==> config.mk <==
export PLATFORM = ihp-sg13g2
export DESIGN_NAME = arith_unit_seq_flat
export DESIGN_NICKNAME = d
export VERILOG_FILES = /design/src/rtl/arith_pkg.sv /design/src/rtl/arith_unit_seq_if.sv /design/src/rtl/arith_addsub.sv /design/src/rtl/arith_unit_seq.sv /design/src/flat_wrapper.sv
export SDC_FILE = /design/constraint.sdc
export NUM_CORES = 1
export LEC_CHECK = 0
export BUFFER_PORTS_ARGS = -buffer_cell sg13g2_buf_2
export CORE_AREA = 35 35 121 124
export DETAILED_ROUTE_END_ITERATION = 12
export DIE_AREA = 0 0 156 159
export RECOVER_POWER = 50
export SYNTH_ARGS = -nofsm -noshare
export SYNTH_HDL_FRONTEND = slang
export SYNTH_SLANG_ARGS = --single-unit
==> constraint.sdc <==
create_clock -name clk -period 1.6 [get_ports clk]
set_input_delay 0.08 -clock clk [delete_from_list [all_inputs] [get_ports clk]]
set_output_delay 0.08 -clock clk [all_outputs]
set_load 0.05 [all_outputs]
==> src/rtl/arith_pkg.sv <==
// -----------------------------------------------------------------------------
// arith_pkg
// Shared types for the registered arithmetic unit (arith_unit_seq):
//   op_t    - operation select carried on the request (ADD, SUB, ACC, MUL)
//   state_t - control state of the unit (IDLE, MUL_RUN, HOLD)
//   flags_t - status flags registered alongside the result
// -----------------------------------------------------------------------------
package arith_pkg;

  typedef enum logic [1:0] {
    ADD = 2'b00,
    SUB = 2'b01,
    ACC = 2'b10,
    MUL = 2'b11
  } op_t;

  typedef enum logic [1:0] {
    IDLE    = 2'b00,
    MUL_RUN = 2'b01,
    HOLD    = 2'b10
  } state_t;

  typedef struct packed {
    logic carry;
    logic ovf;
    logic zero;
    logic err;
  } flags_t;

  localparam flags_t FLAGS_CLEAR = '{carry: 1'b0, ovf: 1'b0, zero: 1'b0, err: 1'b0};

endpackage

==> src/rtl/arith_unit_seq_if.sv <==
// -----------------------------------------------------------------------------
// arith_unit_seq_if
// Request/response bundle of the arithmetic unit.
//   master : requester side (drives en, in_valid, op, a, b, out_ready)
//   slave  : the unit (drives in_ready, out_valid, result, carry, ovf, zero,
//            err, busy)
// WIDTH must match the WIDTH of the connected arith_unit_seq.
// -----------------------------------------------------------------------------
interface arith_unit_seq_if #(
  parameter int WIDTH = 8
);
  logic             en;
  logic             in_valid;
  logic             in_ready;
  logic [1:0]       op;
  logic [WIDTH-1:0] a;
  logic [WIDTH-1:0] b;
  logic             out_valid;
  logic             out_ready;
  logic [WIDTH-1:0] result;
  logic             carry;
  logic             ovf;
  logic             zero;
  logic             err;
  logic             busy;

  modport master (
    output en, in_valid, op, a, b, out_ready,
    input  in_ready, out_valid, result, carry, ovf, zero, err, busy
  );

  modport slave (
    input  en, in_valid, op, a, b, out_ready,
    output in_ready, out_valid, result, carry, ovf, zero, err, busy
  );

endinterface

==> src/rtl/arith_addsub.sv <==
// -----------------------------------------------------------------------------
// arith_addsub
// Combinational WIDTH-bit adder with subtract invert. For subtraction the
// second operand is inverted and the carry-in is forced to 1 (a + ~b + 1).
// Ports:
//   x, y  in  WIDTH : operands
//   sub   in  1     : 1 = x - y, 0 = x + y
//   sum   out WIDTH : low WIDTH bits of the WIDTH+1-bit sum
//   carry out 1     : MSB of the WIDTH+1-bit sum (1 = no borrow for SUB)
//   ovf   out 1     : signed overflow, judged on the inverted y for SUB
// -----------------------------------------------------------------------------
module arith_addsub #(
  parameter int WIDTH = 8
) (
  input  logic [WIDTH-1:0] x,
  input  logic [WIDTH-1:0] y,
  input  logic             sub,
  output logic [WIDTH-1:0] sum,
  output logic             carry,
  output logic             ovf
);

  logic [WIDTH-1:0] y_eff_s;
  logic [WIDTH:0]   wide_s;

  assign y_eff_s = sub ? ~y : y;
  assign wide_s  = {1'b0, x} + {1'b0, y_eff_s} + {{WIDTH{1'b0}}, sub};
  assign sum     = wide_s[WIDTH-1:0];
  assign carry   = wide_s[WIDTH];
  // Same-sign operands producing an opposite-sign sum.
  assign ovf     = (x[WIDTH-1] == y_eff_s[WIDTH-1]) && (sum[WIDTH-1] != x[WIDTH-1]);

endmodule

==> src/rtl/arith_unit_seq.sv <==
// -----------------------------------------------------------------------------
// arith_unit_seq
// Registered add/subtract/accumulate unit with an optional shift-add multiply.
// Requests are taken over a valid/ready handshake; results are held in a
// result register with carry, signed-overflow, zero and error flags until the
// consumer takes them. ADD/SUB/ACC produce a result one cycle after accept,
// with back-to-back throughput of one per cycle.
//
// Build option: define ARITH_MUL_EN to enable op 11 (unsigned multiply over
// WIDTH cycles). Without it op 11 returns result 0 with err=1 after one cycle,
// and the multiply datapath is absent (busy tied 0).
//
// Ports:
//   clk   in : rising-edge clock
//   rst_n in : asynchronous active-low reset
//   bus   slave modport of arith_unit_seq_if:
//     en, in_valid, op, a, b, out_ready               (inputs)
//     in_ready, out_valid, result, carry, ovf, zero,
//     err, busy                                       (outputs)
//   en gates result/carry/ovf/zero to 0 only; the handshake ignores it.
// -----------------------------------------------------------------------------
module arith_unit_seq #(
  parameter int WIDTH = 8
) (
  input logic            clk,
  input logic            rst_n,
  arith_unit_seq_if.slave bus
);
  import arith_pkg::*;

  localparam int CNT_W = (WIDTH > 2) ? $clog2(WIDTH) : 1;
  localparam logic [CNT_W-1:0] CNT_LAST = CNT_W'(WIDTH - 1);

  state_t           state_r, state_s;
  logic             out_valid_r, out_valid_s;
  logic [WIDTH-1:0] result_r, result_s;
  flags_t           flags_r, flags_s;
  logic [WIDTH-1:0] acc_r, acc_s;

  op_t              op_s;
  logic             in_ready_s;
  logic             accept_s;

  logic [WIDTH-1:0] add_x_s, add_y_s, add_sum_s;
  logic             add_sub_s, add_carry_s, add_ovf_s;

  logic             mul_active_s;
  logic [WIDTH-1:0] mul_hi_s;
  logic [WIDTH-1:0] mul_mcand_s;

`ifdef ARITH_MUL_EN
  logic [2*WIDTH-1:0] prod_r, prod_s, prod_next_s;
  logic [WIDTH-1:0]   mcand_r, mcand_s;
  logic [CNT_W-1:0]   cnt_r, cnt_s;
  logic [WIDTH:0]     step_s;

  assign mul_active_s = (state_r == MUL_RUN);
  assign mul_hi_s     = prod_r[2*WIDTH-1:WIDTH];
  assign mul_mcand_s  = mcand_r;
`else
  assign mul_active_s = 1'b0;
  assign mul_hi_s     = {WIDTH{1'b0}};
  assign mul_mcand_s  = {WIDTH{1'b0}};
`endif

  assign op_s = op_t'(bus.op);

  // Not running a multiply, and the result slot is empty or being drained
  // this cycle: out_ready reaches in_ready through one gate.
  assign in_ready_s = (state_r != MUL_RUN) && (!out_valid_r || bus.out_ready);
  assign accept_s   = bus.in_valid && in_ready_s;

  // Operand steering for the shared adder: multiply partial sums while running, else the request.
  always_comb begin
    add_x_s   = bus.a;
    add_y_s   = bus.b;
    add_sub_s = 1'b0;
    if (mul_active_s) begin
      add_x_s   = mul_hi_s;
      add_y_s   = mul_mcand_s;
      add_sub_s = 1'b0;
    end else begin
      case (op_s)
        SUB: begin
          add_x_s   = bus.a;
          add_y_s   = bus.b;
          add_sub_s = 1'b1;
        end
        ACC: begin
          add_x_s   = acc_r;
          add_y_s   = bus.a;
          add_sub_s = 1'b0;
        end
        default: begin
          add_x_s   = bus.a;
          add_y_s   = bus.b;
          add_sub_s = 1'b0;
        end
      endcase
    end
  end

  arith_addsub #(.WIDTH(WIDTH)) u_addsub (
    .x     (add_x_s),
    .y     (add_y_s),
    .sub   (add_sub_s),
    .sum   (add_sum_s),
    .carry (add_carry_s),
    .ovf   (add_ovf_s)
  );

`ifdef ARITH_MUL_EN
  // One shift-add step: add the multiplicand into the high half when the LSB is set, then shift right.
  always_comb begin
    step_s = {1'b0, prod_r[2*WIDTH-1:WIDTH]};
    if (prod_r[0]) begin
      step_s = {add_carry_s, add_sum_s};
    end else begin
      step_s = {1'b0, prod_r[2*WIDTH-1:WIDTH]};
    end
    prod_next_s = {step_s, prod_r[WIDTH-1:1]};
  end
`endif

  // Next-state, result capture and accumulator update.
  always_comb begin
    state_s     = state_r;
    out_valid_s = out_valid_r;
    result_s    = result_r;
    flags_s     = flags_r;
    acc_s       = acc_r;
`ifdef ARITH_MUL_EN
    prod_s      = prod_r;
    mcand_s     = mcand_r;
    cnt_s       = cnt_r;
`endif
    case (state_r)
      IDLE, HOLD: begin
        if (accept_s) begin
          if (op_s == MUL) begin
`ifdef ARITH_MUL_EN
            // Product register starts as {0, multiplier}; the multiplier bits
            // shift out of the bottom as the product builds up in the top.
            state_s     = MUL_RUN;
            out_valid_s = 1'b0;
            prod_s      = {{WIDTH{1'b0}}, bus.b};
            mcand_s     = bus.a;
            cnt_s       = {CNT_W{1'b0}};
`else
            state_s     = HOLD;
            out_valid_s = 1'b1;
            result_s    = {WIDTH{1'b0}};
            flags_s     = FLAGS_CLEAR;
            flags_s.err = 1'b1;
`endif
          end else begin
            state_s       = HOLD;
            out_valid_s   = 1'b1;
            result_s      = add_sum_s;
            flags_s.carry = add_carry_s;
            flags_s.ovf   = add_ovf_s;
            flags_s.zero  = (add_sum_s == {WIDTH{1'b0}});
            flags_s.err   = 1'b0;
            if (op_s == ACC) begin
              acc_s = add_sum_s;
            end else begin
              acc_s = acc_r;
            end
          end
        end else if ((state_r == HOLD) && bus.out_ready) begin
          state_s     = IDLE;
          out_valid_s = 1'b0;
        end else begin
          state_s     = state_r;
        end
      end
      MUL_RUN: begin
`ifdef ARITH_MUL_EN
        prod_s = prod_next_s;
        cnt_s  = cnt_r + CNT_W'(1);
        if (cnt_r == CNT_LAST) begin
          state_s       = HOLD;
          out_valid_s   = 1'b1;
          result_s      = prod_next_s[WIDTH-1:0];
          flags_s.carry = |prod_next_s[2*WIDTH-1:WIDTH];
          flags_s.ovf   = 1'b0;
          flags_s.zero  = (prod_next_s[WIDTH-1:0] == {WIDTH{1'b0}});
          flags_s.err   = 1'b0;
        end else begin
          state_s       = MUL_RUN;
        end
`else
        state_s = IDLE;
`endif
      end
      default: begin
        state_s     = IDLE;
        out_valid_s = 1'b0;
      end
    endcase
  end

  // Control state, result register and accumulator.
  always_ff @(posedge clk or negedge rst_n) begin
    if (!rst_n) begin
      state_r     <= IDLE;
      out_valid_r <= 1'b0;
      result_r    <= {WIDTH{1'b0}};
      flags_r     <= FLAGS_CLEAR;
      acc_r       <= {WIDTH{1'b0}};
    end else begin
      state_r     <= state_s;
      out_valid_r <= out_valid_s;
      result_r    <= result_s;
      flags_r     <= flags_s;
      acc_r       <= acc_s;
    end
  end

`ifdef ARITH_MUL_EN
  // Multiply datapath: product, multiplicand and iteration count.
  always_ff @(posedge clk or negedge rst_n) begin
    if (!rst_n) begin
      prod_r  <= {(2*WIDTH){1'b0}};
      mcand_r <= {WIDTH{1'b0}};
      cnt_r   <= {CNT_W{1'b0}};
    end else begin
      prod_r  <= prod_s;
      mcand_r <= mcand_s;
      cnt_r   <= cnt_s;
    end
  end

  assign bus.busy = (state_r == MUL_RUN);
`else
  assign bus.busy = 1'b0;
`endif

  assign bus.in_ready  = in_ready_s;
  assign bus.out_valid = out_valid_r;
  assign bus.result    = bus.en ? result_r : {WIDTH{1'b0}};
  assign bus.carry     = bus.en & flags_r.carry;
  assign bus.ovf       = bus.en & flags_r.ovf;
  assign bus.zero      = bus.en & flags_r.zero;
  assign bus.err       = flags_r.err;

endmodule

==> src/flat_wrapper.sv <==
// flat-port wrapper written by rule: the top's interface ports become plain ports
module arith_unit_seq_flat import arith_pkg::*;
#(
  parameter int WIDTH = 8
)
  (clk, rst_n, bus_en, bus_in_valid, bus_op, bus_a, bus_b, bus_out_ready, bus_in_ready, bus_out_valid, bus_result, bus_carry, bus_ovf, bus_zero, bus_err, bus_busy);
  arith_unit_seq_if #(.WIDTH(WIDTH)) bus_i ();
  input logic clk;
  input logic rst_n;
  input wire logic [$bits(bus_i.en)-1:0] bus_en;
  input wire logic [$bits(bus_i.in_valid)-1:0] bus_in_valid;
  input wire logic [$bits(bus_i.op)-1:0] bus_op;
  input wire logic [$bits(bus_i.a)-1:0] bus_a;
  input wire logic [$bits(bus_i.b)-1:0] bus_b;
  input wire logic [$bits(bus_i.out_ready)-1:0] bus_out_ready;
  output wire logic [$bits(bus_i.in_ready)-1:0] bus_in_ready;
  output wire logic [$bits(bus_i.out_valid)-1:0] bus_out_valid;
  output wire logic [$bits(bus_i.result)-1:0] bus_result;
  output wire logic [$bits(bus_i.carry)-1:0] bus_carry;
  output wire logic [$bits(bus_i.ovf)-1:0] bus_ovf;
  output wire logic [$bits(bus_i.zero)-1:0] bus_zero;
  output wire logic [$bits(bus_i.err)-1:0] bus_err;
  output wire logic [$bits(bus_i.busy)-1:0] bus_busy;
  assign bus_i.en = bus_en;
  assign bus_i.in_valid = bus_in_valid;
  assign bus_i.op = bus_op;
  assign bus_i.a = bus_a;
  assign bus_i.b = bus_b;
  assign bus_i.out_ready = bus_out_ready;
  assign bus_in_ready = bus_i.in_ready;
  assign bus_out_valid = bus_i.out_valid;
  assign bus_result = bus_i.result;
  assign bus_carry = bus_i.carry;
  assign bus_ovf = bus_i.ovf;
  assign bus_zero = bus_i.zero;
  assign bus_err = bus_i.err;
  assign bus_busy = bus_i.busy;
  arith_unit_seq #(.WIDTH(WIDTH)) u_core (.clk(clk), .rst_n(rst_n), .bus(bus_i));
endmodule
== Yosys cells after proc, flatten, opt, wreduce, memory -nomap -nowiden ==
Cells that the tools add are included.

* Bits in registers: 23
* Output and inout bits: 15

* $add $sub $neg: 2
* Equal/unequal tests: 9
* Mux-type cells: 13
* Bitwise logic cells: 6
* Reductions and logical operators: 12

{| class="wikitable"
|+ Operator list
! kind !! number
|-
| $mux W8 || 5
|-
| $add A8 B8 Y9 || 1
|-
| $add A9 B1 Y9 || 1
|-
| $logic_not A8 Y1 || 1
|-
| $not A8 Y8 || 1
|-
| $eq A2 B2 Y1 const B || 3
|-
| $mux W2 || 3
|-
| $eq A2 B1 Y1 const B || 2
|-
| $logic_and A1 B1 Y1 || 4
|-
| $mux W4 || 1
|-
| $reduce_and A2 Y1 || 2
|-
| $reduce_and A4 Y1 || 1
|-
| $and A1 B1 Y1 || 3
|-
| $mux W1 || 3
|-
| $ne A3 B1 Y1 const B || 1
|-
| $logic_not A2 Y1 || 1
|-
| $ne A2 B1 Y1 const B || 1
|-
| $not A1 Y1 || 2
|-
| $pmux W1 S2 || 1
|-
| $reduce_or A2 Y1 || 1
|-
| $eq A1 B1 Y1 || 1
|-
| $logic_not A1 Y1 || 1
|-
| $logic_or A1 B1 Y1 || 1
|-
| $ne A1 B1 Y1 || 1
|}

== Depth between registers and ports, before layout ==
Gate-level depths: netlist (run 1).

* Depth in word-level cells: 9
* Gate-level depth with buffers: 10
* Depth with buffers taken out: 9

== By module ==
A second synthesis (run 1) with hierarchy kept.

* Cells, all modules: 216
* Area, all modules: 3,260.3 um^2

{| class="wikitable"
|+ By module, submodules not included
! module !! instances !! cells each !! area each (um^2) !! sequential area each (um^2)
|-
| arith_unit_seq || 1 || 110 || 2,081.1 || 1,028.8
|-
| arith_addsub || 1 || 106 || 1,179.2 || 0.0
|}

== Worst setup path after synthesis (run 1) ==
OpenSTA, ideal clock, no wires.

* Path kind: reg-to-reg
* From: register u_core.out_valid_r, in the netlist u_core.bus.out_valid
* To: register u_core.flags_r[1] (netlist bit)
* Library setup time: 129 ps
* Data arrival time: 1,391 ps
* Required time: 1,471 ps
* Slack: 80 ps
* Cell stages (with the launch flop): 10
* Buffers on the path: 1
* Clock period less this slack: 1,520 ps
* Path through: dfrbpq_1 -> nand2b_1 -> nand2_1 -> a21o_1 -> buf_1 -> nor2_1 -> o21ai_1 -> nor4_2 -> nand4_1 -> o21ai_1

* Word-level cells in the longest chain between the ends: 5

{| class="wikitable"
|+ Ends and longest elaborated chain
! item !! line !! text
|-
| start: declaration || arith_unit_seq.sv:35 || <nowiki>logic out_valid_r, out_valid_s;</nowiki>
|-
| start signal: assignment || arith_unit_seq.sv:213 || <nowiki>out_valid_r <= out_valid_s;</nowiki>
|-
| $logic_not A1 Y1 || arith_unit_seq.sv:70 || <nowiki>assign in_ready_s = (state_r != MUL_RUN) && (!out_valid_r || bus.out_ready);</nowiki>
|-
| $logic_or A1 B1 Y1 || arith_unit_seq.sv:70 ||
|-
| $logic_and A1 B1 Y1 || arith_unit_seq.sv:70 ||
|-
| named net bus_in_ready || flat_wrapper.sv:16 || <nowiki>output wire logic [$bits(bus_i.in_ready)-1:0] bus_in_ready;</nowiki>
|-
| $logic_and A1 B1 Y1 || arith_unit_seq.sv:71 || <nowiki>assign accept_s = bus.in_valid && in_ready_s;</nowiki>
|-
| $reduce_and A2 Y1 (no source line) || n/a ||
|-
| end signal: assignment || arith_unit_seq.sv:215 || <nowiki>flags_r <= flags_s;</nowiki>
|-
| end: declaration || arith_unit_seq.sv:37 || <nowiki>flags_t flags_r, flags_s;</nowiki>
|}

The timed path passes the listed nets, and every way through them passes these cells.
A chain may end at the register's enable or synchronous reset.

== Worst setup path after layout (run 1) ==
* From: register u_core.acc_r[0]
* To: register u_core.flags_r[2] (netlist bit)

* Word-level cells in the longest chain between the ends: 6

{| class="wikitable"
|+ Ends and longest elaborated chain
! item !! line !! text
|-
| start: declaration || arith_unit_seq.sv:38 || <nowiki>logic [WIDTH-1:0] acc_r, acc_s;</nowiki>
|-
| start signal: assignment || arith_unit_seq.sv:210 || <nowiki>acc_r <= {WIDTH{1'b0}};</nowiki>
|-
| start signal: assignment || arith_unit_seq.sv:216 || <nowiki>acc_r <= acc_s;</nowiki>
|-
| $mux W8 || arith_unit_seq.sv:83 || <nowiki>case (op_s)</nowiki>
|-
| $add A8 B8 Y9 || arith_addsub.sv:27 || <nowiki>assign wide_s = {1'b0, x} + {1'b0, y_eff_s} + {{WIDTH{1'b0}}, sub};</nowiki>
|-
| $add A9 B1 Y9 || arith_addsub.sv:27 ||
|-
| $ne A1 B1 Y1 || arith_addsub.sv:31 || <nowiki>assign ovf = (x[WIDTH-1] == y_eff_s[WIDTH-1]) && (sum[WIDTH-1] != x[WIDTH-1]);</nowiki>
|-
| $logic_and A1 B1 Y1 || arith_addsub.sv:31 ||
|-
| $mux W4 || arith_unit_seq.sv:140 || <nowiki>if (op_s == MUL) begin</nowiki>
|}

No other way between the ends.

==> flow_metrics.env, run 1 <==
export IMPL_status="finished, final reports clean"
export IMPL_dr_max_layer_used="Metal4"
export IMPL_cts_max_level=2
export IMPL_ff2ff_path_depth=10
export IMPL_reg2reg_slack_ns=0.13
export IMPL_max_slew_worst_pin_slew_ns=0.288
export IMPL_synth_nets=228
export IMPL_min_path_type="primary input to flop"
export IMPL_synth_common_cells="34 x nand2_1, 24 x o21ai_1, 21 x dfrbpq_1"
export IMPL_fp_dieH_um=159
export IMPL_clk_insertion_delay_late_ns=0.19
export IMPL_clock_root_buffer="buf_4"
export IMPL_tap_cells=0
export IMPL_register_area_sq_um=1030
export IMPL_io_buffers=36
export IMPL_synth_cell_type_count=31
export IMPL_grt_pass1_vias=1482
export IMPL_die_w_um=156
export IMPL_io_pins=38
export IMPL_dieArea_sq_um=24800
export IMPL_slew_headroom_pct=88.5
export IMPL_cp_required_ns=1.67
export IMPL_drc=0
export IMPL_drt_iter0_drc=53
export IMPL_synthesis_area_sq_um=2860
export IMPL_crit_end="u_core.flags_r[2]"
export IMPL_cts_inserted_buffers=5
export IMPL_grt_pass1_wl_um=9130
export IMPL_dp_cells=254
export IMPL_wirelength_um=6100
export IMPL_syn_area_per_cell_sq_um=14.0
export IMPL_maxCapViolations=0
export IMPL_yosysSeqAreaShare_pct=35.9
export IMPL_drive_gt1_share_pct=14.8
export IMPL_drv_fanout=0
export IMPL_num_vias=1466
export IMPL_finalCritPeriodShare_pct=91.9
export IMPL_core_sq_um=7150
export IMPL_arrival_ns=1.54
export IMPL_ys_warn_count=1
export IMPL_critical_path_class="flop to flop"
export IMPL_drt_first_pass_iters=4
export IMPL_grt_use_total_pct=3.25
export IMPL_synth_top_flop_cell="dfrbpq_1"
export IMPL_hold_violations=0
export IMPL_wl_metal2_um=3280
export IMPL_clockBufferDepth=2
export IMPL_yosysMostFrequentCell="nand2_1"
export IMPL_n_fill_cell=467
export IMPL_peakVddDrop_v=0.00229
export IMPL_grt_setup_unrepaired="false"
export IMPL_rows=22
export IMPL_power_density_nw_per_um2=498
export IMPL_synth_top_area_share_pct=35.9
export IMPL_ant_nets=0
export IMPL_cp_end_kind="flop"
export IMPL_grt_max_degree=9
export IMPL_wl_metal3_um=2770
export IMPL_layoutNonFillerInstCount=264
export IMPL_route_metal4_wl_um=60
export IMPL_cp_start_kind="flop"
export IMPL_antenna_cells=0
export IMPL_overflow=0
export IMPL_cts_tree="built"
export IMPL_areaGrowthSynthToFinish_pct=17.1
export IMPL_drt_vias_per_instance=5.55
export IMPL_start_util_pct=40.1
export IMPL_yosys_area_top_type="dfrbpq_1"
export IMPL_cp_max_fo=4
export IMPL_synth_seq_cells=21
export IMPL_synthTopCellsByArea="dfrbpq_1 36%, nand2_1 8.6%, o21ai_1 7.6%"
export IMPL_clk_pin_slew_worst_paths_ns=0.04
export IMPL_fmaxAchievable_mhz=680
export IMPL_crit_path_start="u_core.acc_r[0]"
export IMPL_hpwlAfterDp_um=5250
export IMPL_postLayoutCoreUtil_pct=47.0
export IMPL_synth_cells=205
export IMPL_setup_viol=0
export IMPL_finalWeightedCongestion=0.487
export IMPL_r2r_start="u_core.acc_r[0]"
export IMPL_avgRoutedWirePerCell_um=23.1
export IMPL_min_period_ns=1.47
export IMPL_finalMaxSlewViolations=0
export IMPL_multiInputGateArea_sq_um=1700
export IMPL_final_nets=286
export IMPL_finalClockSkew_ns=0.00121
export IMPL_cts_num_sinks=21
export IMPL_timing_rr_end="u_core.flags_r[2]"
export IMPL_antenna_found_initial=0
export IMPL_leakage_nw=246
## cell usage in the layout, fill, tap and decap left out, types with 2 or more instances in the layout
cell type   n
a21o_1      5
inv_1      12
nand4_1     6
dfrbpq_1   21
buf_4       5
nand3_1     2
buf_1      29
nand2b_1    7
nand3b_1    5
mux2_1     10
nor3_1      4
nor2b_1     2
o21ai_1    24
xor2_1      6
a21oi_1    12
nor2_1     11
and2_1     14
or2_1       2
buf_2      30
xnor2_1    10
nand2_1    34
a22oi_1     4
## worst max-delay path: stages, from the launching register on
cell	delay (ns)
dfrbpq_1	0.20
nand2_1	0.06
mux2_1	0.13
a22oi_1	0.10
o21ai_1	0.13
nor3_1	0.19
a21oi_1	0.09
buf_1	0.09
o21ai_1	0.14
a21oi_1	0.10
nand3b_1	0.10
## where the power goes
group,switching (mW),internal [mW]
sequential,0.0458,0.879
clock,0.113,0.121
combinational,0.307,0.204
## cell type report
type | instances | share of cell area, %
timing repair buffer | 59 | 14.4
clock inverter | 3 | 0.487
tie | 1 | 0.216
inverter | 9 | 1.46
multi-input combinational | 166 | 50.6
sequential | 21 | 30.7
clock buffer | 5 | 2.16
## state kept, by name, summed over array words and instances (netlist names)
name,flops
u_core.acc_r,8
u_core.result_r,8
u_core.flags_r,3
u_core.bus.err,1
u_core.bus.out_valid,1
## cells by family (layout without fill, tap and decap cells)
| group | Yosys count | after routing | synth area share (%) |
|---|---|---|---|
| and+or+nand+nor | 93 | 93 | 28.7 |
| AOI/OAI and AO/OA | 47 | 47 | 16.1 |
| DFF | 21 | 21 | 35.9 |
| buffers and inverters | 17 | 76 | 4.56 |
| xor gates and xnor gates | 16 | 16 | 8.11 |
| muxes | 10 | 10 | 6.33 |
| other | 1 | 1 | 0.253 |
## worst min-delay path by stage
stage / from / to / slack [ns] / depth (start not counted)
floorplan: rst_n / u_core.acc_r[0] / 0.18 / 0
global placement: bus_in_valid / u_core.bus.out_valid / 0.25 / 2
detailed placement: bus_in_valid / u_core.bus.out_valid / 0.26 / 2
CTS: bus_in_valid / u_core.bus.out_valid / 0.06 / 2
global route: bus_in_valid / u_core.bus.out_valid / 0.06 / 2
finish: bus_in_valid / u_core.bus.out_valid / 0.06 / 2
## metal layers
layer	track usage (%)	vias to the layer above
Metal5	0	-
Metal4	0	0
Metal3	5.55	20
Metal2	7.63	617
Metal1	-	829
## through the flow
step | TNS, ns | total power [mW] | hold slack, ns | setup WS (ns) | instance area [sq um]
6_report | 0 | 1.67 | 0.0605 | 0.130 | 3350
5_1_grt | 0 | 1.76 | 0.0591 | 0.00487 | 3350
4_1_cts | 0 | 1.68 | 0.0558 | 0.0776 | 3350
3_5_place_dp | -0.0569 | 1.45 | 0.257 | -0.0355 | 3260
3_3_place_gp | 0 | 1.44 | 0.253 | 0.0148 | 3260
2_1_floorplan | 0 | 1.29 | 0.177 | 0.0800 | 2860
## repair_timing
item | 4_1_cts | 5_1_grt
gates resized for setup | 0 | 0
hold buffers | 0 | 0
setup endpoints to repair | 0 | 5
setup buffers | 0 | 2
(Power assumes the default switching activity.)
==> run 2, diff against run 1 <==
--- a/config.mk
+++ b/config.mk
@@ -6,9 +6,9 @@
 export NUM_CORES = 1
 export LEC_CHECK = 0
 export BUFFER_PORTS_ARGS = -buffer_cell sg13g2_buf_2
-export CORE_AREA = 35 35 121 124
+export CORE_AREA = 35 35 133 136
 export DETAILED_ROUTE_END_ITERATION = 12
-export DIE_AREA = 0 0 156 159
+export DIE_AREA = 0 0 168 171
 export RECOVER_POWER = 50
 export SYNTH_ARGS = -nofsm -noshare
 export SYNTH_HDL_FRONTEND = slang
==> run 2 against run 1 <==
Sequential share of layout area about the same. Critical endpoint is now u_core.acc_r[5]. Hold slack improved by 0.0020 ns. Maximum frequency decreased by 1.3%. Combinational power about the same. Largest power group unchanged. Die area increased by 16%. Clock skew is 0.0028 ns higher. Total power increased by 0.31%. Non-clock buffer count decreased by 1. Sequential cell count unchanged. Wire length up 3.1%.
==> flow_metrics.env, run 2 (synthesis gave the netlist of run 1 again) <==
export IMPL_status="finished, final reports clean"
export IMPL_hpwlAfterDp_um=5440
export IMPL_reg_largest_list="u_core.acc_r: 8 flops, u_core.result_r: 8 flops, u_core.flags_r: 3 flops"
export IMPL_tap_cells=0
export IMPL_overflow=0
export IMPL_drive_gt1_share_pct=16.0
export IMPL_switchingPower_mw=0.473
export IMPL_route_metal4_wl_um=91
export IMPL_drt_vias_per_instance=5.76
export IMPL_cp_cell_sequence="nand2_1 > mux2_1 > a22oi_1 > o21ai_1 > or3_2 > mux2_1 > nand4_1 > buf_1 > o21ai_1"
export IMPL_fp_dieH_um=171
export IMPL_areaGrowthSynthToFinish_pct=17.2
export IMPL_drv_fanout=0
export IMPL_n_fill_cell=639
export IMPL_cp_end_kind="flop"
export IMPL_grt_pass1_vias=1513
export IMPL_grt_pass1_wl_um=9340
export IMPL_layout_common_cells="34 x nand2_1, 32 x buf_2, 26 x buf_1, 24 x o21ai_1, 21 x dfrbpq_1"
export IMPL_ant_nets=0
export IMPL_tns_ns=0
export IMPL_cts_max_level=2
export IMPL_wirelength_um=6290
export IMPL_io_buffers=36
export IMPL_clk_pin_slew_worst_paths_ns=0.04
export IMPL_mostFrequentLayoutCell="nand2_1"
export IMPL_fin_area_sq_um=3360
export IMPL_placed_area_sq_um=3270
export IMPL_rows=25
export IMPL_finalCritPeriodShare_pct=93.1
export IMPL_wl_metal2_um=2940
export IMPL_cp_required_ns=1.66
export IMPL_drt_iter0_drc=65
export IMPL_cts_tree="built"
export IMPL_cpPeakStageDelay_ns=0.23
export IMPL_whs_path_depth=2
export IMPL_grt_use_total_pct=2.92
export IMPL_dieArea_sq_um=28700
export IMPL_clockBufferDepth=2
export IMPL_power_density_nw_per_um2=499
export IMPL_finalClockSkew_ns=0.00404
export IMPL_p_comb_share_pct=30.4
export IMPL_drt_first_pass_iters=4
export IMPL_start_util_pct=31.0
export IMPL_antenna_cells=0
export IMPL_wl_metal3_um=3260
export IMPL_final_nets=285
export IMPL_power_frac_seq_pct=55.5
export IMPL_swShare_pct=28.2
export IMPL_p_clk_share_pct=14.1
export IMPL_fmaxAchievable_mhz=671
export IMPL_avgRoutedWirePerCell_um=23.9
export IMPL_io_pins=38
export IMPL_setup_viol=0
export IMPL_grt_max_degree=9
export IMPL_finalWeightedCongestion=0.488
export IMPL_postCtsHoldBufs=0
export IMPL_cp_start_kind="flop"
export IMPL_cts_inserted_buffers=5
export IMPL_max_slew_worst_pin_slew_ns=0.277
export IMPL_postLayoutCoreUtil_pct=36.3
export IMPL_hold_violations=0
export IMPL_antenna_found_initial=0
export IMPL_arrival_ns=1.55
export IMPL_cp_max_fo=4
export IMPL_min_path_type="primary input to flop"
export IMPL_grt_setup_unrepaired="false"
export IMPL_slew_headroom_pct=88.9
export IMPL_maxCapViolations=0
export IMPL_clock_root_buffer="buf_4"
export IMPL_cts_num_sinks=21
export IMPL_core_sq_um=9250
export IMPL_die_w_um=168
export IMPL_leakage_nw=376
export IMPL_finalMaxSlewViolations=0
export IMPL_clk_insertion_delay_late_ns=0.19
export IMPL_drc=0
export IMPL_min_period_ns=1.49
export IMPL_ff2ff_path_depth=9
export IMPL_peakVddDrop_v=0.00396
export IMPL_num_vias=1514
export IMPL_cp_slowest_cell="or3_2"
export IMPL_critical_path_class="flop to flop"
export IMPL_p_int_mw=1.20
==> run 2: cell count changes in the layout (fill, tap and decap cells not counted) <==
cell	before	now
buf_1	29	26
buf_2	30	32
nor3_1	4	3
nor3_2	0	1
==> run 2: what timing repair did <==
| action | in CTS | in global routing |
|---|---|---|
| endpoints found under the setup margin | 0 | 1 |
| gates resized for setup | 0 | 1 |
| setup buffers | 0 | 1 |
==> run 2: layout make-up <==
cell class | instances | area (sq um) | share of cell area (%)
clock buffer | 5 | 72.6 | 2.16
clock inverter | 3 | 16.3 | 0.486
inverter | 9 | 49.0 | 1.46
multi-input combinational | 166 | 1710 | 50.8
sequential | 21 | 1030 | 30.6
tie | 1 | 7.26 | 0.216
timing repair buffer | 58 | 479 | 14.3
==> run 2: path summary, 6_finish.rpt <==
| kind | startpoint | to | slack [ns] |
|---|---|---|---|
| setup / recovery | u_core.acc_r[0] | u_core.acc_r[5] | 0.11 |
| hold / removal | bus_in_valid | u_core.bus.out_valid | 0.06 |
| setup reg to reg | u_core.acc_r[0] | u_core.acc_r[5] | 0.11 |
| hold reg to reg | u_core.result_r[6] | u_core.result_r[6] | 0.28 |
| max in group asynchronous | rst_n | u_core.flags_r[2] | 1.11 |
| min in group asynchronous | rst_n | u_core.acc_r[0] | 0.20 |
==> run 2: layer usage <==
metal / GRT usage [%] / share of wire, % / vias up
Metal1: - / - / 828
Metal2: 6.21 / 47 / 667
Metal3: 5.53 / 52 / 19
Metal4: 0 / 1.4 / 0
Metal5: 0 / 0 / -
==> run 2: metrics by stage <==
stage               power, mW  std cells  setup slack, ns  hold WS, ns
global placement         1.44        254           0.0648        0.258
finish                   1.67        263            0.111       0.0625
CTS                      1.69        262            0.110       0.0565
global route             1.76        263         0.000386       0.0504
detailed placement       1.45        254           0.0139        0.258
floorplan                1.29        205           0.0800        0.177
==> run 2: power groups by stage <==
| stage | Combinational [mW] | Clock [mW] | Sequential (mW) |
|---|---|---|---|
| after floorplan | 0.366 | 0 | 0.923 |
| after global placement | 0.505 | 0 | 0.937 |
| after detailed placement | 0.513 | 0 | 0.937 |
| after CTS | 0.513 | 0.242 | 0.931 |
| after global routing | 0.562 | 0.260 | 0.939 |
| final | 0.509 | 0.237 | 0.929 |
==> run 2: worst max-delay path, delay by kind of cell, from the launching register on <==
kind	cells	cell delay, ns
AO/OA/AOI/OAI	3	0.34
buffers and inverters	1	0.12
flip-flops	1	0.21
multiplexers	2	0.28
AND/OR/NAND/NOR	3	0.42
==> run 3, diff against run 2 <==
--- a/config.mk
+++ b/config.mk
@@ -5,10 +5,11 @@
 export SDC_FILE = /design/constraint.sdc
 export NUM_CORES = 1
 export LEC_CHECK = 0
+export ABC_AREA = 1
 export BUFFER_PORTS_ARGS = -buffer_cell sg13g2_buf_2
-export CORE_AREA = 35 35 133 136
+export CORE_AREA = 35 35 129 132
 export DETAILED_ROUTE_END_ITERATION = 12
-export DIE_AREA = 0 0 168 171
+export DIE_AREA = 0 0 164 167
 export RECOVER_POWER = 50
 export SYNTH_ARGS = -nofsm -noshare
 export SYNTH_HDL_FRONTEND = slang
==> run 3 against run 2 <==
Sequential power down 0.4%. Total power up 0.75%. Maximum frequency down 2.6%. Synthesized cell count up 5.4%. Core utilization up 3.6 points. Critical path depth up 13. Combinational power up 3%. Worst setup slack worse by 0.040 ns. Non-clock buffer count up 24. Die area down 4.7%. Via count down 3.1%. Largest cell class unchanged.
==> flow_metrics.env, run 3 <==
export IMPL_setup_viol=0
export IMPL_finalMaxSlewViolations=0
export IMPL_peakVddDrop_v=0.00774
export IMPL_cp_required_ns=1.68
export IMPL_p_clk_share_pct=14.0
export IMPL_power_frac_seq_pct=54.8
export IMPL_drc=0
export IMPL_critPathMostFrequentCell="nand2_2"
export IMPL_cts_num_sinks=21
export IMPL_final_nets=321
export IMPL_synth_seq_cells=21
export IMPL_grt_use_total_pct=2.91
export IMPL_r2r_start="u_core.acc_r[0]"
export IMPL_antenna_found_initial=0
export IMPL_power_density_nw_per_um2=499
export IMPL_io_pins=38
export IMPL_p_comb_share_pct=31.1
export IMPL_postLayoutCoreUtil_pct=39.9
export IMPL_status="finished, final reports clean"
export IMPL_start_util_pct=31.5
export IMPL_cts_tree="built"
export IMPL_cp_cell_sequence="buf_2 > inv_2 > nand2_2 > buf_1 > buf_1 > o21ai_1 > nand3_1 > a21oi_2 > o21ai_1 > nand2_1 > nand2_2 > nand2_2 > nand2_2 > nand2_2 > nand2_2 > nand2_2 > nand2_2 > nand2_2 > buf_1 > nand3_1 > nand3_1 > nand2_1"
export IMPL_layout_common_cells="56 x nand2_1, 50 x buf_1, 33 x inv_1, 32 x buf_2, 24 x o21ai_1"
export IMPL_finalCritPeriodShare_pct=95.6
export IMPL_min_path_type="primary input to flop"
export IMPL_crit_path_start="bus_op[0]"
export IMPL_cp_start_kind="primary input"
export IMPL_drt_vias_per_instance=4.91
export IMPL_die_w_um=164
export IMPL_num_vias=1467
export IMPL_fmaxAchievable_mhz=654
export IMPL_core_sq_um=8490
export IMPL_drt_first_pass_iters=4
export IMPL_timing_rr_end="u_core.flags_r[3]"
export IMPL_synth_cell_type_count=20
export IMPL_hold_violations=0
export IMPL_synthTopCellsByArea="dfrbpq_1 38%, nand2_1 15%, o21ai_1 8.1%"
export IMPL_yosysSeqAreaShare_pct=38.5
export IMPL_layoutNonFillerInstCount=299
export IMPL_tap_cells=0
export IMPL_cpPeakStageDelay_ns=0.15
export IMPL_reg_largest_list="u_core.acc_r: 8 flops, u_core.result_r: 8 flops, u_core.flags_r: 3 flops"
export IMPL_swShare_pct=28.1
export IMPL_synth_common_cells="57 x nand2_1, 31 x inv_1, 24 x o21ai_1"
export IMPL_wl_metal2_um=3100
export IMPL_arrival_ns=1.60
export IMPL_drt_iter0_drc=63
export IMPL_synth_top_area_share_pct=38.5
export IMPL_synth_cells=216
export IMPL_reg2reg_slack_ns=0.10
export IMPL_clk_pin_slew_worst_paths_ns=0.04
export IMPL_dieArea_sq_um=27400
export IMPL_io_buffers=36
export IMPL_ys_warn_count=1
export IMPL_leakage_nw=326
export IMPL_grt_pass1_vias=1483
export IMPL_ant_nets=0
export IMPL_slew_headroom_pct=88.1
export IMPL_crit_end="u_core.flags_r[3]"
export IMPL_hpwlAfterDp_um=5100
export IMPL_max_slew_worst_pin_slew_ns=0.299
export IMPL_overflow=0
export IMPL_fp_dieH_um=167
export IMPL_finalClockSkew_ns=0.00313
export IMPL_clock_root_buffer="buf_4"
export IMPL_finalWeightedCongestion=0.496
export IMPL_route_metal4_wl_um=131
export IMPL_clk_insertion_delay_late_ns=0.19
export IMPL_drv_fanout=0
export IMPL_synthesis_area_sq_um=2670
export IMPL_cp_slowest_cell="nand3_1"
export IMPL_min_period_ns=1.53
export IMPL_clockBufferDepth=2
export IMPL_rows=24
export IMPL_cp_max_fo=5
export IMPL_switchingPower_mw=0.475
export IMPL_cts_inserted_buffers=5
export IMPL_dp_cells=283
export IMPL_ff2ff_path_depth=17
export IMPL_grt_pass1_wl_um=8890
export IMPL_maxCapViolations=0
export IMPL_synth_top_flop_cell="dfrbpq_1"
export IMPL_syn_area_per_cell_sq_um=12.4
export IMPL_cp_end_kind="flop"
export IMPL_cts_max_level=2
export IMPL_synth_nets=239
export IMPL_wl_metal3_um=2670
export IMPL_areaGrowthSynthToFinish_pct=26.6
export IMPL_drive_gt1_share_pct=20.1
export IMPL_antenna_cells=0
export IMPL_wirelength_um=5910
export IMPL_mostFrequentLayoutCell="nand2_1"
export IMPL_n_fill_cell=590
export IMPL_power_mw=1.69
export IMPL_grt_setup_unrepaired="true"
export IMPL_postCtsHoldBufs=0
export IMPL_yosys_area_top_type="dfrbpq_1"
export IMPL_yosysMostFrequentCell="nand2_1"
export IMPL_critical_path_class="primary input to flop"
export IMPL_p_int_mw=1.21
export IMPL_avgRoutedWirePerCell_um=19.7
export IMPL_grt_max_degree=9
run 3: area by class of cell:
cell class                      count  area [sq um]  area share (%)
Clock buffer                        5          72.6            2.14
Clock inverter                      3          16.3           0.483
Inverter                           34           196            5.79
Multi-Input combinational cell    153          1410            41.6
Sequential cell                    21          1030            30.5
Tie cell                            1          7.26           0.214
Timing Repair Buffer               82           653            19.3
run 3: layer usage:
metal	GRT usage (%)	vias up	part of all wire, %
Metal1	-	854	-
Metal2	6.96	600	52
Metal3	4.88	13	45
Metal4	0	0	2.2
Metal5	0	-	0
run 3: worst min-delay path by stage:
stage | from | cells past startpoint | to | slack, ns
after detailed placement | u_core.result_r[7] | 2 | u_core.result_r[7] | 0.29
final | bus_out_ready | 3 | u_core.bus.out_valid | 0.11
after CTS | bus_out_ready | 3 | u_core.bus.out_valid | 0.11
after global placement | u_core.flags_r[3] | 2 | u_core.flags_r[3] | 0.28
after global routing | bus_out_ready | 3 | u_core.bus.out_valid | 0.12
after floorplan | rst_n | 0 | u_core.acc_r[0] | 0.18
run 3: kinds of logic after synthesis:
logic type             Yosys count  share of synthesized area, %
AO/OA/AOI/OAI                   41                          14.5
XOR/XNOR                        13                          7.06
buffers and inverters           41                          9.30
flip-flops                      21                          38.5
other                            1                         0.272
AND/OR/NAND/NOR                 99                          30.4
run 3: repair_timing:
item	in CTS	in global routing
setup buffers	0	8
setup endpoints to repair	0	9
gates resized for setup	0	6
run 3: through the flow:
step	instance area, sq um	setup slack [ns]	hold slack (ns)	TNS, ns
floorplan	2670	0.0201	0.177	0
global placement	3220	-0.0334	0.285	-0.103
detailed placement	3220	-0.110	0.288	-0.583
CTS	3310	0.0646	0.106	0
global route	3380	-0.0539	0.120	-0.169
finish	3380	0.0710	0.115	0
run 3: critical path: cells and delay by family:
family	cells	cell delay [ns]
buffers and inverters	5	0.32
and+or+nand+nor	14	0.91
AOI/OAI and AO/OA	3	0.31
run 3: power groups by stage:
stage                     sequential [mW]  combinational [mW]  clock, mW
after floorplan                     0.934               0.345          0
after global placement              0.929               0.516          0
after detailed placement            0.932               0.524          0
after CTS                           0.925               0.525      0.245
after global routing                0.934               0.590      0.268
final                               0.925               0.525      0.237
